**config.mk**
```make
export PLATFORM = ihp-sg13g2
export DESIGN_NAME = sys_cmd_ctrl
export DESIGN_NICKNAME = d
export VERILOG_FILES = /design/src/rtl/sys_cmd_ctrl.sv
export SDC_FILE = /design/constraint.sdc
export NUM_CORES = 1
export LEC_CHECK = 0
export BUFFER_PORTS_ARGS = -buffer_cell sg13g2_buf_4
export CAP_MARGIN = 20
export CORE_UTILIZATION = 53
export DETAILED_ROUTE_END_ITERATION = 10
export GPL_TIMING_DRIVEN = 1
export PLACE_DENSITY = 0.82
export SLEW_MARGIN = 10
export SYNTH_ARGS = -nofsm -noshare
export SYNTH_HDL_FRONTEND = slang
export SYNTH_SLANG_ARGS = --single-unit
```
**constraint.sdc**
```tcl
create_clock -name CLK -period 1.5 [get_ports CLK]
set_input_delay 0.3 -clock CLK [delete_from_list [all_inputs] [get_ports CLK]]
set_output_delay 0.3 -clock CLK [all_outputs]
set_load 0.02 [all_outputs]
```
**src/rtl/sys_cmd_ctrl.sv**
```systemverilog
// Command sequencer: decodes framed UART bytes into RF write/read and ALU operations
// and returns results byte-wise to the TX FIFO. Optional partial-frame abort: CMD_TIMEOUT_EN.
module sys_cmd_ctrl #(
   parameter int DATA_WIDTH     = 8,
   parameter int ADDR_WIDTH     = 4,
   parameter int TIMEOUT_CYCLES = 4096
) (
   input  logic                    CLK,
   input  logic                    RST,
   input  logic [DATA_WIDTH-1:0]   RX_P_DATA,
   input  logic                    RX_D_VLD,
   output logic                    WrEn,
   output logic                    RdEn,
   output logic [ADDR_WIDTH-1:0]   Address,
   output logic [DATA_WIDTH-1:0]   WrData,
   input  logic [DATA_WIDTH-1:0]   RdData,
   input  logic                    RdData_Valid,
   output logic [3:0]              ALU_FUN,
   output logic                    ALU_EN,
   output logic                    CLK_EN,
   input  logic [2*DATA_WIDTH-1:0] ALU_OUT,
   input  logic                    OUT_VALID,
   output logic [DATA_WIDTH-1:0]   TX_P_DATA,
   output logic                    TX_D_VLD,
   input  logic                    FIFO_FULL
);

   localparam logic [DATA_WIDTH-1:0] CMD_WR      = DATA_WIDTH'(8'hAA);
   localparam logic [DATA_WIDTH-1:0] CMD_RD      = DATA_WIDTH'(8'hBB);
   localparam logic [DATA_WIDTH-1:0] CMD_ALU_OP  = DATA_WIDTH'(8'hCC);
   localparam logic [DATA_WIDTH-1:0] CMD_ALU_NOP = DATA_WIDTH'(8'hDD);

   typedef enum logic [3:0] {
      S_IDLE, S_WR_ADDR, S_WR_DATA, S_RD_ADDR, S_RD_WAIT,
      S_ALU_A, S_ALU_B, S_ALU_FUN, S_ALU_WAIT, S_TX_LO, S_TX_HI
   } state_t;

   state_t                  r_state;
   logic [ADDR_WIDTH-1:0]   r_addr;
   logic [2*DATA_WIDTH-1:0] r_result;
   logic                    r_two_bytes;
   logic                    w_timeout;
   logic                    w_frame_state;

   assign w_frame_state = (r_state inside {S_WR_ADDR, S_WR_DATA, S_RD_ADDR,
                                           S_ALU_A, S_ALU_B, S_ALU_FUN});

`ifdef CMD_TIMEOUT_EN
   localparam int TMR_W = (TIMEOUT_CYCLES > 1) ? $clog2(TIMEOUT_CYCLES) : 1;
   logic [TMR_W-1:0] r_timer;

   // Counts silent cycles inside a partially received frame only.
   always_ff @(posedge CLK or negedge RST) begin
      if (!RST)                            r_timer <= '0;
      else if (RX_D_VLD || !w_frame_state) r_timer <= '0;
      else                                 r_timer <= r_timer + TMR_W'(1);
   end

   assign w_timeout = w_frame_state && !RX_D_VLD && (r_timer == TMR_W'(TIMEOUT_CYCLES - 1));
`else
   logic w_unused_timeout_cfg;
   assign w_unused_timeout_cfg = (TIMEOUT_CYCLES > 0);
   assign w_timeout            = 1'b0;
`endif

   always_ff @(posedge CLK or negedge RST) begin
      if (!RST) begin
         r_state     <= S_IDLE;
         r_addr      <= '0;
         r_result    <= '0;
         r_two_bytes <= 1'b0;
         WrEn        <= 1'b0;
         RdEn        <= 1'b0;
         Address     <= '0;
         WrData      <= '0;
         ALU_FUN     <= '0;
         ALU_EN      <= 1'b0;
         CLK_EN      <= 1'b0;
         TX_P_DATA   <= '0;
         TX_D_VLD    <= 1'b0;
      end else begin
         // NOTE: strobes default low every cycle so each command yields a single-cycle pulse.
         WrEn   <= 1'b0;
         RdEn   <= 1'b0;
         ALU_EN <= 1'b0;
         if (w_timeout) begin
            r_state <= S_IDLE;
         end else begin
            case (r_state)
               S_IDLE: if (RX_D_VLD) begin
                  case (RX_P_DATA)
                     CMD_WR:      r_state <= S_WR_ADDR;
                     CMD_RD:      r_state <= S_RD_ADDR;
                     CMD_ALU_OP:  r_state <= S_ALU_A;
                     CMD_ALU_NOP: r_state <= S_ALU_FUN;
                     default:     r_state <= S_IDLE;
                  endcase
               end
               S_WR_ADDR: if (RX_D_VLD) begin
                  r_addr  <= RX_P_DATA[ADDR_WIDTH-1:0];
                  r_state <= S_WR_DATA;
               end
               S_WR_DATA: if (RX_D_VLD) begin
                  WrEn    <= 1'b1;
                  Address <= r_addr;
                  WrData  <= RX_P_DATA;
                  r_state <= S_IDLE;
               end
               S_RD_ADDR: if (RX_D_VLD) begin
                  RdEn    <= 1'b1;
                  Address <= RX_P_DATA[ADDR_WIDTH-1:0];
                  r_state <= S_RD_WAIT;
               end
               S_RD_WAIT: if (RdData_Valid) begin
                  r_result    <= {{DATA_WIDTH{1'b0}}, RdData};
                  r_two_bytes <= 1'b0;
                  TX_P_DATA   <= RdData;
                  TX_D_VLD    <= 1'b1;
                  r_state     <= S_TX_LO;
               end
               S_ALU_A: if (RX_D_VLD) begin
                  WrEn    <= 1'b1;
                  Address <= ADDR_WIDTH'(0);
                  WrData  <= RX_P_DATA;
                  r_state <= S_ALU_B;
               end
               S_ALU_B: if (RX_D_VLD) begin
                  WrEn    <= 1'b1;
                  Address <= ADDR_WIDTH'(1);
                  WrData  <= RX_P_DATA;
                  r_state <= S_ALU_FUN;
               end
               S_ALU_FUN: if (RX_D_VLD) begin
                  ALU_FUN <= RX_P_DATA[3:0];
                  ALU_EN  <= 1'b1;
                  CLK_EN  <= 1'b1;
                  r_state <= S_ALU_WAIT;
               end
               S_ALU_WAIT: if (OUT_VALID) begin
                  r_result    <= ALU_OUT;
                  r_two_bytes <= 1'b1;
                  CLK_EN      <= 1'b0;
                  TX_P_DATA   <= ALU_OUT[DATA_WIDTH-1:0];
                  TX_D_VLD    <= 1'b1;
                  r_state     <= S_TX_LO;
               end
               // A byte is accepted on any cycle where the FIFO is not full.
               S_TX_LO: if (!FIFO_FULL) begin
                  if (r_two_bytes) begin
                     TX_P_DATA <= r_result[2*DATA_WIDTH-1:DATA_WIDTH];
                     r_state   <= S_TX_HI;
                  end else begin
                     TX_D_VLD  <= 1'b0;
                     r_state   <= S_IDLE;
                  end
               end
               S_TX_HI: if (!FIFO_FULL) begin
                  TX_D_VLD <= 1'b0;
                  r_state  <= S_IDLE;
               end
               default: r_state <= S_IDLE;
            endcase
         end
      end
   end

endmodule

```
* Yosys cells after proc, flatten, opt, wreduce, memory -nomap -nowiden *
Index checks and enable logic that the tools add are counted.

word-level totals
  register bits after elaboration = 54
  input bits = 38
  output and inout port bits = 29
  logic and storage cells = 97

operators by class
  eq/ne operators = 27
  multiplexer cells = 41
  reduce and logical (&&, ||, !) cells = 16

operators by type and width
  operator                                                         number
  4-bit two-way mux                                                15
  4-bit one-hot mux with 11 select lines                           1
  8-bit == test, second input constant                             4
  16-bit two-way mux                                               2
  8-bit two-way mux                                                4
  16-bit one-hot mux with 2 select lines                           1
  2-bit inequality test, second input constant                     13
  8-bit one-hot mux with 3 select lines                            1
  4-bit by 3-bit == test with 1-bit output, second input constant  4
  4-bit one-hot mux with 4 select lines                            1
  4-bit == test, second input constant                             3
  1-bit two-way mux                                                12
  3-bit one-hot mux with 4 select lines                            1
  11-bit AND reduction                                             1
  5-bit AND reduction                                              2
  4-bit by 2-bit == test with 1-bit output, second input constant  2
  4-bit nonzero test                                               2
  2-bit AND reduction                                              3
  3-bit AND reduction                                              2
  6-bit AND reduction                                              1
  4-bit by 1-bit == test with 1-bit output, second input constant  1
  4-bit logical NOT                                                1
  1-bit one-hot mux with 2 select lines                            2
  1-bit one-hot mux with 4 select lines                            1
  3 further kinds                                                  4

* Depth between registers and ports, before layout *
Gate-level depths: netlist of run 1.

  depth in word-level cells = 4
  depth in mapped cells = 7
  mapped depth without buffers = 5

* Worst setup path before layout of run 1 *
OpenSTA, ideal clock, no wires.

  kind = input-to-reg
  start = input port RdData_Valid
  end = register TX_P_DATA[0]
  library setup time = 0.122 ns
  arrival time = 0.950 ns
  data required time = 1.378 ns
  setup slack = 0.428 ns
  stages = 5
  buffers on the path = 0
  cell sequence = inv_1 -> a22oi_1 -> nor2b_2 -> nor3_2 -> mux2_1

on the way
  cells in the longest elaborated chain, start to end = 2

RTL lines
  what                                    RTL line  text
  from (decl)                             17        input logic RdData_Valid,
  2-bit inequality test (no source line)  -
  5-bit AND reduction (no source line)    -
  to (signal assigned)                    117       TX_P_DATA <= RdData;
  to (signal assigned)                    143       TX_P_DATA <= ALU_OUT[DATA_WIDTH-1:0];
  to (signal assigned)                    150       TX_P_DATA <= r_result[2*DATA_WIDTH-1:DATA_WIDTH];
  to (decl)                               23        output logic [DATA_WIDTH-1:0] TX_P_DATA,

Every way passes these cells.
A chain may end at the register's enable or synchronous reset.

* Final worst setup path of run 1 *
  start = register r_state[0]
  end = register r_state[1]

on the way
  cells in the longest elaborated chain, start to end = 3
  elaborated cells between the ends (all ways) = 24
  classes of those cells = eq/ne (21); mux (1); reduce/logical (2)

RTL lines
  what                                                              RTL line  text
  from (decl)                                                       38        state_t r_state;
  from (signal assigned)                                            68        r_state <= S_IDLE;
  from (signal assigned)                                            87        r_state <= S_IDLE;
  from (signal assigned)                                            92        CMD_WR: r_state <= S_WR_ADDR;
  4-bit by 1-bit == test with 1-bit output (tied with other cells)  89        case (r_state)
  2-bit inequality test (no source line)                            -
  11-bit AND reduction (no source line)                             -

Parallel ways exist; a longest one is shown, timed or not.

==> flow_metrics.py, run 1 <==
metrics = {
    "route": {
        "wl_per_cell_um": 24.76,
        "viasPerCell": 5.781,
        "dr.pass1.iters": 4,
        "ant_nets": 0,
        "wl_um": 8021,
        "drc": 0,
        "drt-initial-drc-count": 135,
        "vias": 1873,
    },
    "die": {
        "die_w_um": 123.3,
        "dieHeight_um": 123.3,
        "num_io_pins": 67,
        "tap_cells": 0,
        "dieArea_um2": 15200,
        "core_um2": 7305,
        "num_rows": 22,
        "start_util": 0.5656,
    },
    "setup_path": {
        "rr_endpoint": "r_state[1]$_DFFE_PN0P_",
        "cp_num_buf_inv": 1,
        "worst_ep_arrival_time_ns": 1.43,
        "cp-endpoint": "r_state[1]$_DFFE_PN0P_",
        "slowest_stage": "dfrbpq_1",
        "crit_family": "simple AND/OR/NAND/NOR gates",
        "cp_num_cells": 6,
        "cp_data_required_time_ns": 1.61,
        "cp_slowest_stage_delay_ns": 0.26,
        "rr_worst_depth": 6,
        "crit_path_cell_trace": "buf_1, xnor2_1, o21ai_1, and2_1, nor3_1, mux2_1",
        "reg2reg_from": "r_state[0]$_DFFE_PN0P_",
        "crit_fanout": 7,
        "start_kind": "register",
        "critPathLaunch": "r_state[0]$_DFFE_PN0P_",
        "r2r_slack_ns": 0.19,
        "worstSetupEndpointType": "register",
        "critPathKind": "register to register",
    },
    "clock_tree": {
        "clk_pin_slew_ns": 0.05,
        "cts_setup_buffers": 0,
        "cts_tree": "done",
        "cts_hold_buf": 0,
        "cts_sinks": 46,
        "htreeDepth": 3,
        "worstSkewPairLatency_ns": 0.23,
        "cts-root-buf": "buf_4",
        "cts.path.max_buffers": 2,
        "cts_buffers": 9,
        "cts_resized": 0,
    },
    "finish": {
        "seqCellArea_um2": 2253,
        "final_nets": 362,
        "fin_util": 0.7245,
        "fin_cells": 324,
        "final_common_cell": "buf_4",
        "diodes": 0,
        "syn_to_final_growth_pct": 28.11,
        "drive_above_1_share": 0.2531,
        "layout_common_cells": "75 x buf_4, 46 x dfrbpq_1, 26 x o21ai_1, 24 x mux2_1, 22 x buf_1",
        "fillers": 333,
        "multi_input_area_um2": 1677,
    },
    "sta": {
        "skew_ns": 0.005882,
        "layout_setup_ws_ns": 0.1874,
        "drv_fanout": 0,
        "rsz0062_at_grt": "false",
        "fin_crit_ns": 1.313,
        "max_freq_mhz": 761.8,
        "fin_tns_setup_ns": 0,
        "max_slew_margin": 0.8711,
        "worstMarginPinSlew_ns": 0.3233,
        "setup_violations": 0,
        "min_period_over_period": 0.8751,
        "drv_slew": 0,
        "hold_viol": 0,
    },
    "synth": {
        "synth_compound_area_frac": 0.1273,
        "synthFlopType": "dfrbpq_1",
        "synth_top_area_cell": "dfrbpq_1",
        "seq_area_frac_synth": 0.5455,
        "yosys-top-cells-area": "dfrbpq_1 55%, mux2_1 11%, o21ai_1 5.7%",
        "yosys_warnings": 1,
        "avgSynthCellArea_um2": 17.51,
        "synth.distinct_cells": 26,
        "ys_seq_elements": 46,
        "synth_mux_area_frac": 0.1054,
        "synth-simple-area-share": 0.1625,
        "synth.net_count": 274,
        "syn-cell-area_um2": 4131,
        "yosysTopAreaCellShare": 0.5455,
        "synthCells": 236,
        "synthXorXnorAreaFrac": 0.01054,
        "synth_comb_area_leader": "simple AND/OR/NAND/NOR gates",
    },
    "pwr": {
        "ir_drop_uv": 8763,
        "power.leakage_nw": 165.3,
        "power_density_nw_per_um2": 836.9,
    },
    "flow_run": {
        "cap_violations": 0,
    },
    "placed_design": {
        "port_buffers": 66,
        "dpl.cell_count": 313,
        "post-place-ws_ns": 0.2088,
        "gp_congestion": 0.4910,
        "hpwl_um": 6582,
    },
    "grt": {
        "grt_remaining_overflow": 0,
        "antenna_found_initial": 0,
        "grt_first_pass_wirelength_um": 12550,
        "grt_start_max_net_pins": 9,
        "grt_pass1_vias": 1979,
        "grt_use_total": 0.07428,
    },
    "run_status": {
        "outcome": "finished clean",
    },
    "min_path": {
        "hold_path.class": "input pin to register",
    },
}
==> how the worst min path moves through the flow <==
stage	start	depth (start not counted)	to	slack, ns
finish	ALU_OUT[13]	3	r_result[13]$_DFFE_PN0P_	0.24
global route	ALU_OUT[13]	3	r_result[13]$_DFFE_PN0P_	0.23
CTS	ALU_OUT[11]	3	r_result[11]$_DFFE_PN0P_	0.23
detailed placement	r_result[11]$_DFFE_PN0P_	2	r_result[11]$_DFFE_PN0P_	0.28
global placement	r_result[9]$_DFFE_PN0P_	2	r_result[9]$_DFFE_PN0P_	0.27
floorplan	r_result[10]$_DFFE_PN0P_	2	r_result[10]$_DFFE_PN0P_	0.26
==> tightest hold or removal path, cell delays in order <==
cell,delay [ns]
buf_4,0.06
inv_1,0.03
o21ai_1,0.05
==> Yosys cell counts (all sizes together), types with 4 or more instances <==
| cell type | number |
|---|---|
| nand2 | 21 |
| dfrbpq | 46 |
| buf | 11 |
| nand2b | 4 |
| nor2 | 21 |
| nor3 | 4 |
| a21oi | 21 |
| inv | 19 |
| and2 | 11 |
| a22oi | 8 |
| mux2 | 24 |
| o21ai | 26 |
| nor2b | 5 |
==> cell families (layout without fill, tap and decap cells) <==
kind of cell	count (synthesis)	count (layout)
compound gates	56	56
xor+xnor	3	3
buf+inv	30	118
flops	46	46
mux	24	24
simple gates	77	77
==> registers in the layout (all words and copies together) (netlist names) <==
signal / count
TX_P_DATA: 8
ALU_EN: 1
CLK_EN: 1
r_result: 8
r_addr: 4
RdEn: 1
ALU_FUN: 4
TX_D_VLD: 1
Address: 4
WrData: 8
r_two_bytes: 1
r_state: 4
WrEn: 1
==> metal layers <==
layer   vias to the layer above  global-route usage  routed length [um]
Metal1                     1010                   -                   -
Metal2                      832              0.1953                4455
Metal3                       31              0.1124                3413
Metal4                        0                   0                 152
Metal5                        -                   0                   0
==> power breakdown <==
part           total [mW]  internal [mW]  switching (mW)
clock network       0.481          0.224           0.257
registers            2.49           2.31           0.179
logic                1.46          0.755           0.704
==> final cells by class <==
class,instances,area share
sequential,46,0.4258
clock buffer,9,0.02468
clock inverter,2,0.002057
multi-input combinational,160,0.3168
inverter,19,0.01954
timing repair buffer,88,0.2112
==> metrics by stage <==
| step | total power [mW] | hold slack, ns | area (um^2) |
|---|---|---|---|
| after floorplan | 3.357 | 0.2614 | 4131 |
| after detailed placement | 3.985 | 0.2799 | 5151 |
| final | 4.429 | 0.2416 | 5293 |
| after global placement | 3.934 | 0.2721 | 5151 |
| after global routing | 4.659 | 0.2278 | 5293 |
| after CTS | 4.458 | 0.2346 | 5293 |
(Power assumes the default switching activity.)
==> inputs of run 2 (changes only) <==
- SETUP_SLACK_MARGIN: unset -> 0.2
==> flow_metrics.py, run 2 (synthesis gave the netlist of run 1 again) <==
metrics = {
    "sta": {
        "rsz0062_at_grt": "true",
        "min_period_over_period": 0.8338,
        "setup_violations": 0,
        "fin_tns_setup_ns": 0,
        "drv_fanout": 0,
        "worstMarginPinSlew_ns": 0.2430,
        "max_slew_margin": 0.9031,
        "drv_slew": 0,
        "hold_viol": 0,
        "fin_crit_ns": 1.251,
        "max_freq_mhz": 799.5,
        "layout_setup_ws_ns": 0.2493,
        "skew_ns": 0.005846,
        "hold_ws_ns": 0.2396,
    },
    "clock_tree": {
        "cts-root-buf": "buf_4",
        "cts_hold_buf": 0,
        "worstSkewPairLatency_ns": 0.23,
        "clk_pin_slew_ns": 0.04,
        "cts_sinks": 46,
        "cts_buffers": 9,
        "cts.path.max_buffers": 2,
        "htreeDepth": 3,
        "cts_tree": "done",
    },
    "grt": {
        "grt_start_max_net_pins": 9,
        "grt_remaining_overflow": 0,
        "grt_pass1_vias": 1979,
        "grt_first_pass_wirelength_um": 12550,
        "antenna_found_initial": 0,
        "grt_use_total": 0.07428,
    },
    "finish": {
        "seqCellArea_um2": 2253,
        "final_nets": 365,
        "multi_input_area_um2": 1684,
        "fillers": 326,
        "reg.largest.list": "TX_P_DATA (8), WrData (8), r_result (8)",
        "drive_above_1_share": 0.2691,
        "layout_common_cells": "75 x buf_4, 46 x dfrbpq_1, 26 x o21ai_1, 24 x mux2_1",
        "final_common_cell": "buf_4",
        "fin_area_um2": 5345,
        "syn_to_final_growth_pct": 29.38,
        "fin_cells": 327,
        "diodes": 0,
        "fin_util": 0.7317,
    },
    "flow_run": {
        "cap_violations": 0,
    },
    "die": {
        "start_util": 0.5656,
        "core_um2": 7305,
        "num_io_pins": 67,
        "num_rows": 22,
        "dieHeight_um": 123.3,
        "die_w_um": 123.3,
        "tap_cells": 0,
        "dieArea_um2": 15200,
    },
    "setup_path": {
        "cp_slowest_stage_delay_ns": 0.24,
        "rr_worst_depth": 7,
        "slowest_stage": "dfrbpq_1",
        "r2r_slack_ns": 0.25,
        "cp-endpoint": "TX_P_DATA[1]$_DFFE_PN0P_",
        "cp_num_cells": 7,
        "critPathLaunch": "r_state[3]$_DFFE_PN0P_",
        "worstSetupEndpointType": "register",
        "crit_family": "simple AND/OR/NAND/NOR gates",
        "critPathKind": "register to register",
        "worst_ep_arrival_time_ns": 1.36,
        "crit_path_cell_trace": "nor2b_2, nor2b_1, buf_1, buf_2, nor2_1, a21oi_1, mux2_1",
        "cp_data_required_time_ns": 1.61,
        "crit_fanout": 8,
        "start_kind": "register",
        "reg2reg_from": "r_state[3]$_DFFE_PN0P_",
        "rr_endpoint": "TX_P_DATA[1]$_DFFE_PN0P_",
        "cp_num_buf_inv": 2,
    },
    "placed_design": {
        "post-place-ws_ns": 0.2088,
        "hpwl_um": 6582,
        "dpl.cell_count": 313,
        "postPlaceCellArea_um2": 5151,
        "gp_congestion": 0.4910,
        "port_buffers": 66,
    },
    "min_path": {
        "holdCritStartpoint": "ALU_OUT[12]",
        "hold_path.class": "input pin to register",
        "hold-path-cell-count": 3,
    },
    "run_status": {
        "outcome": "finished clean",
    },
    "route": {
        "ant_nets": 0,
        "dr.pass1.iters": 4,
        "drc": 0,
        "viasPerCell": 5.761,
        "drt-initial-drc-count": 144,
        "vias": 1884,
        "wl_per_cell_um": 24.72,
        "wl_um": 8083,
    },
    "pwr": {
        "p_total_mw": 4.473,
        "ir_drop_uv": 8808,
        "power.leakage_nw": 163.9,
        "power_density_nw_per_um2": 836.8,
    },
}
==> run 2: cell count changes in the layout (fill, tap and decap cells not counted), sizes merged <==
cell	previous run	this run
buf	97	100
==> run 2: worst reg2reg max path: stages (launching register included) <==
cell and delay (ns):
dfrbpq_1 0.24, nor2b_2 0.18, nor2b_1 0.16, buf_1 0.18
buf_2 0.16, nor2_1 0.05, a21oi_1 0.07, mux2_1 0.10
==> run 2: how the worst min path moves through the flow <==
stage,slack (ns),endpoint
6_report,0.24,r_result[12]$_DFFE_PN0P_
5_1_grt,0.23,r_result[13]$_DFFE_PN0P_
4_1_cts,0.23,r_result[11]$_DFFE_PN0P_
3_5_place_dp,0.28,r_result[11]$_DFFE_PN0P_
3_3_place_gp,0.27,r_result[9]$_DFFE_PN0P_
2_1_floorplan,0.26,r_result[10]$_DFFE_PN0P_
==> run 2: final cells by class <==
| cell class | count | area share |
|---|---|---|
| flip-flops and latches | 46 | 0.4216 |
| clock inverters | 2 | 0.002037 |
| inverters | 19 | 0.01935 |
| multi-input cells | 160 | 0.3150 |
| clock buffers | 9 | 0.02444 |
| repair buffers | 91 | 0.2176 |
==> run 2: power breakdown <==
part	switching [mW]	internal [mW]
clock	0.258	0.224
sequential	0.179	2.31
combinational	0.714	0.787
total	1.15	3.32
==> run 2: per-layer routing <==
layer   vias up  routed length [um]  GRT usage  share of wire
Metal4        2                 123          0          0.015
Metal1     1014                   -          -              -
Metal2      837                4560     0.1953           0.56
Metal5        -                  10          0         0.0012
Metal3       31                3388     0.1124           0.42
==> run 2: what timing repair did <==
| action | CTS | global route |
|---|---|---|
| gates cloned | 0 | 0 |
| resized for setup | 1 | 4 |
| setup buffers | 0 | 3 |
| pin swaps | 0 | 1 |
| endpoints found under the setup margin | 3 | 24 |
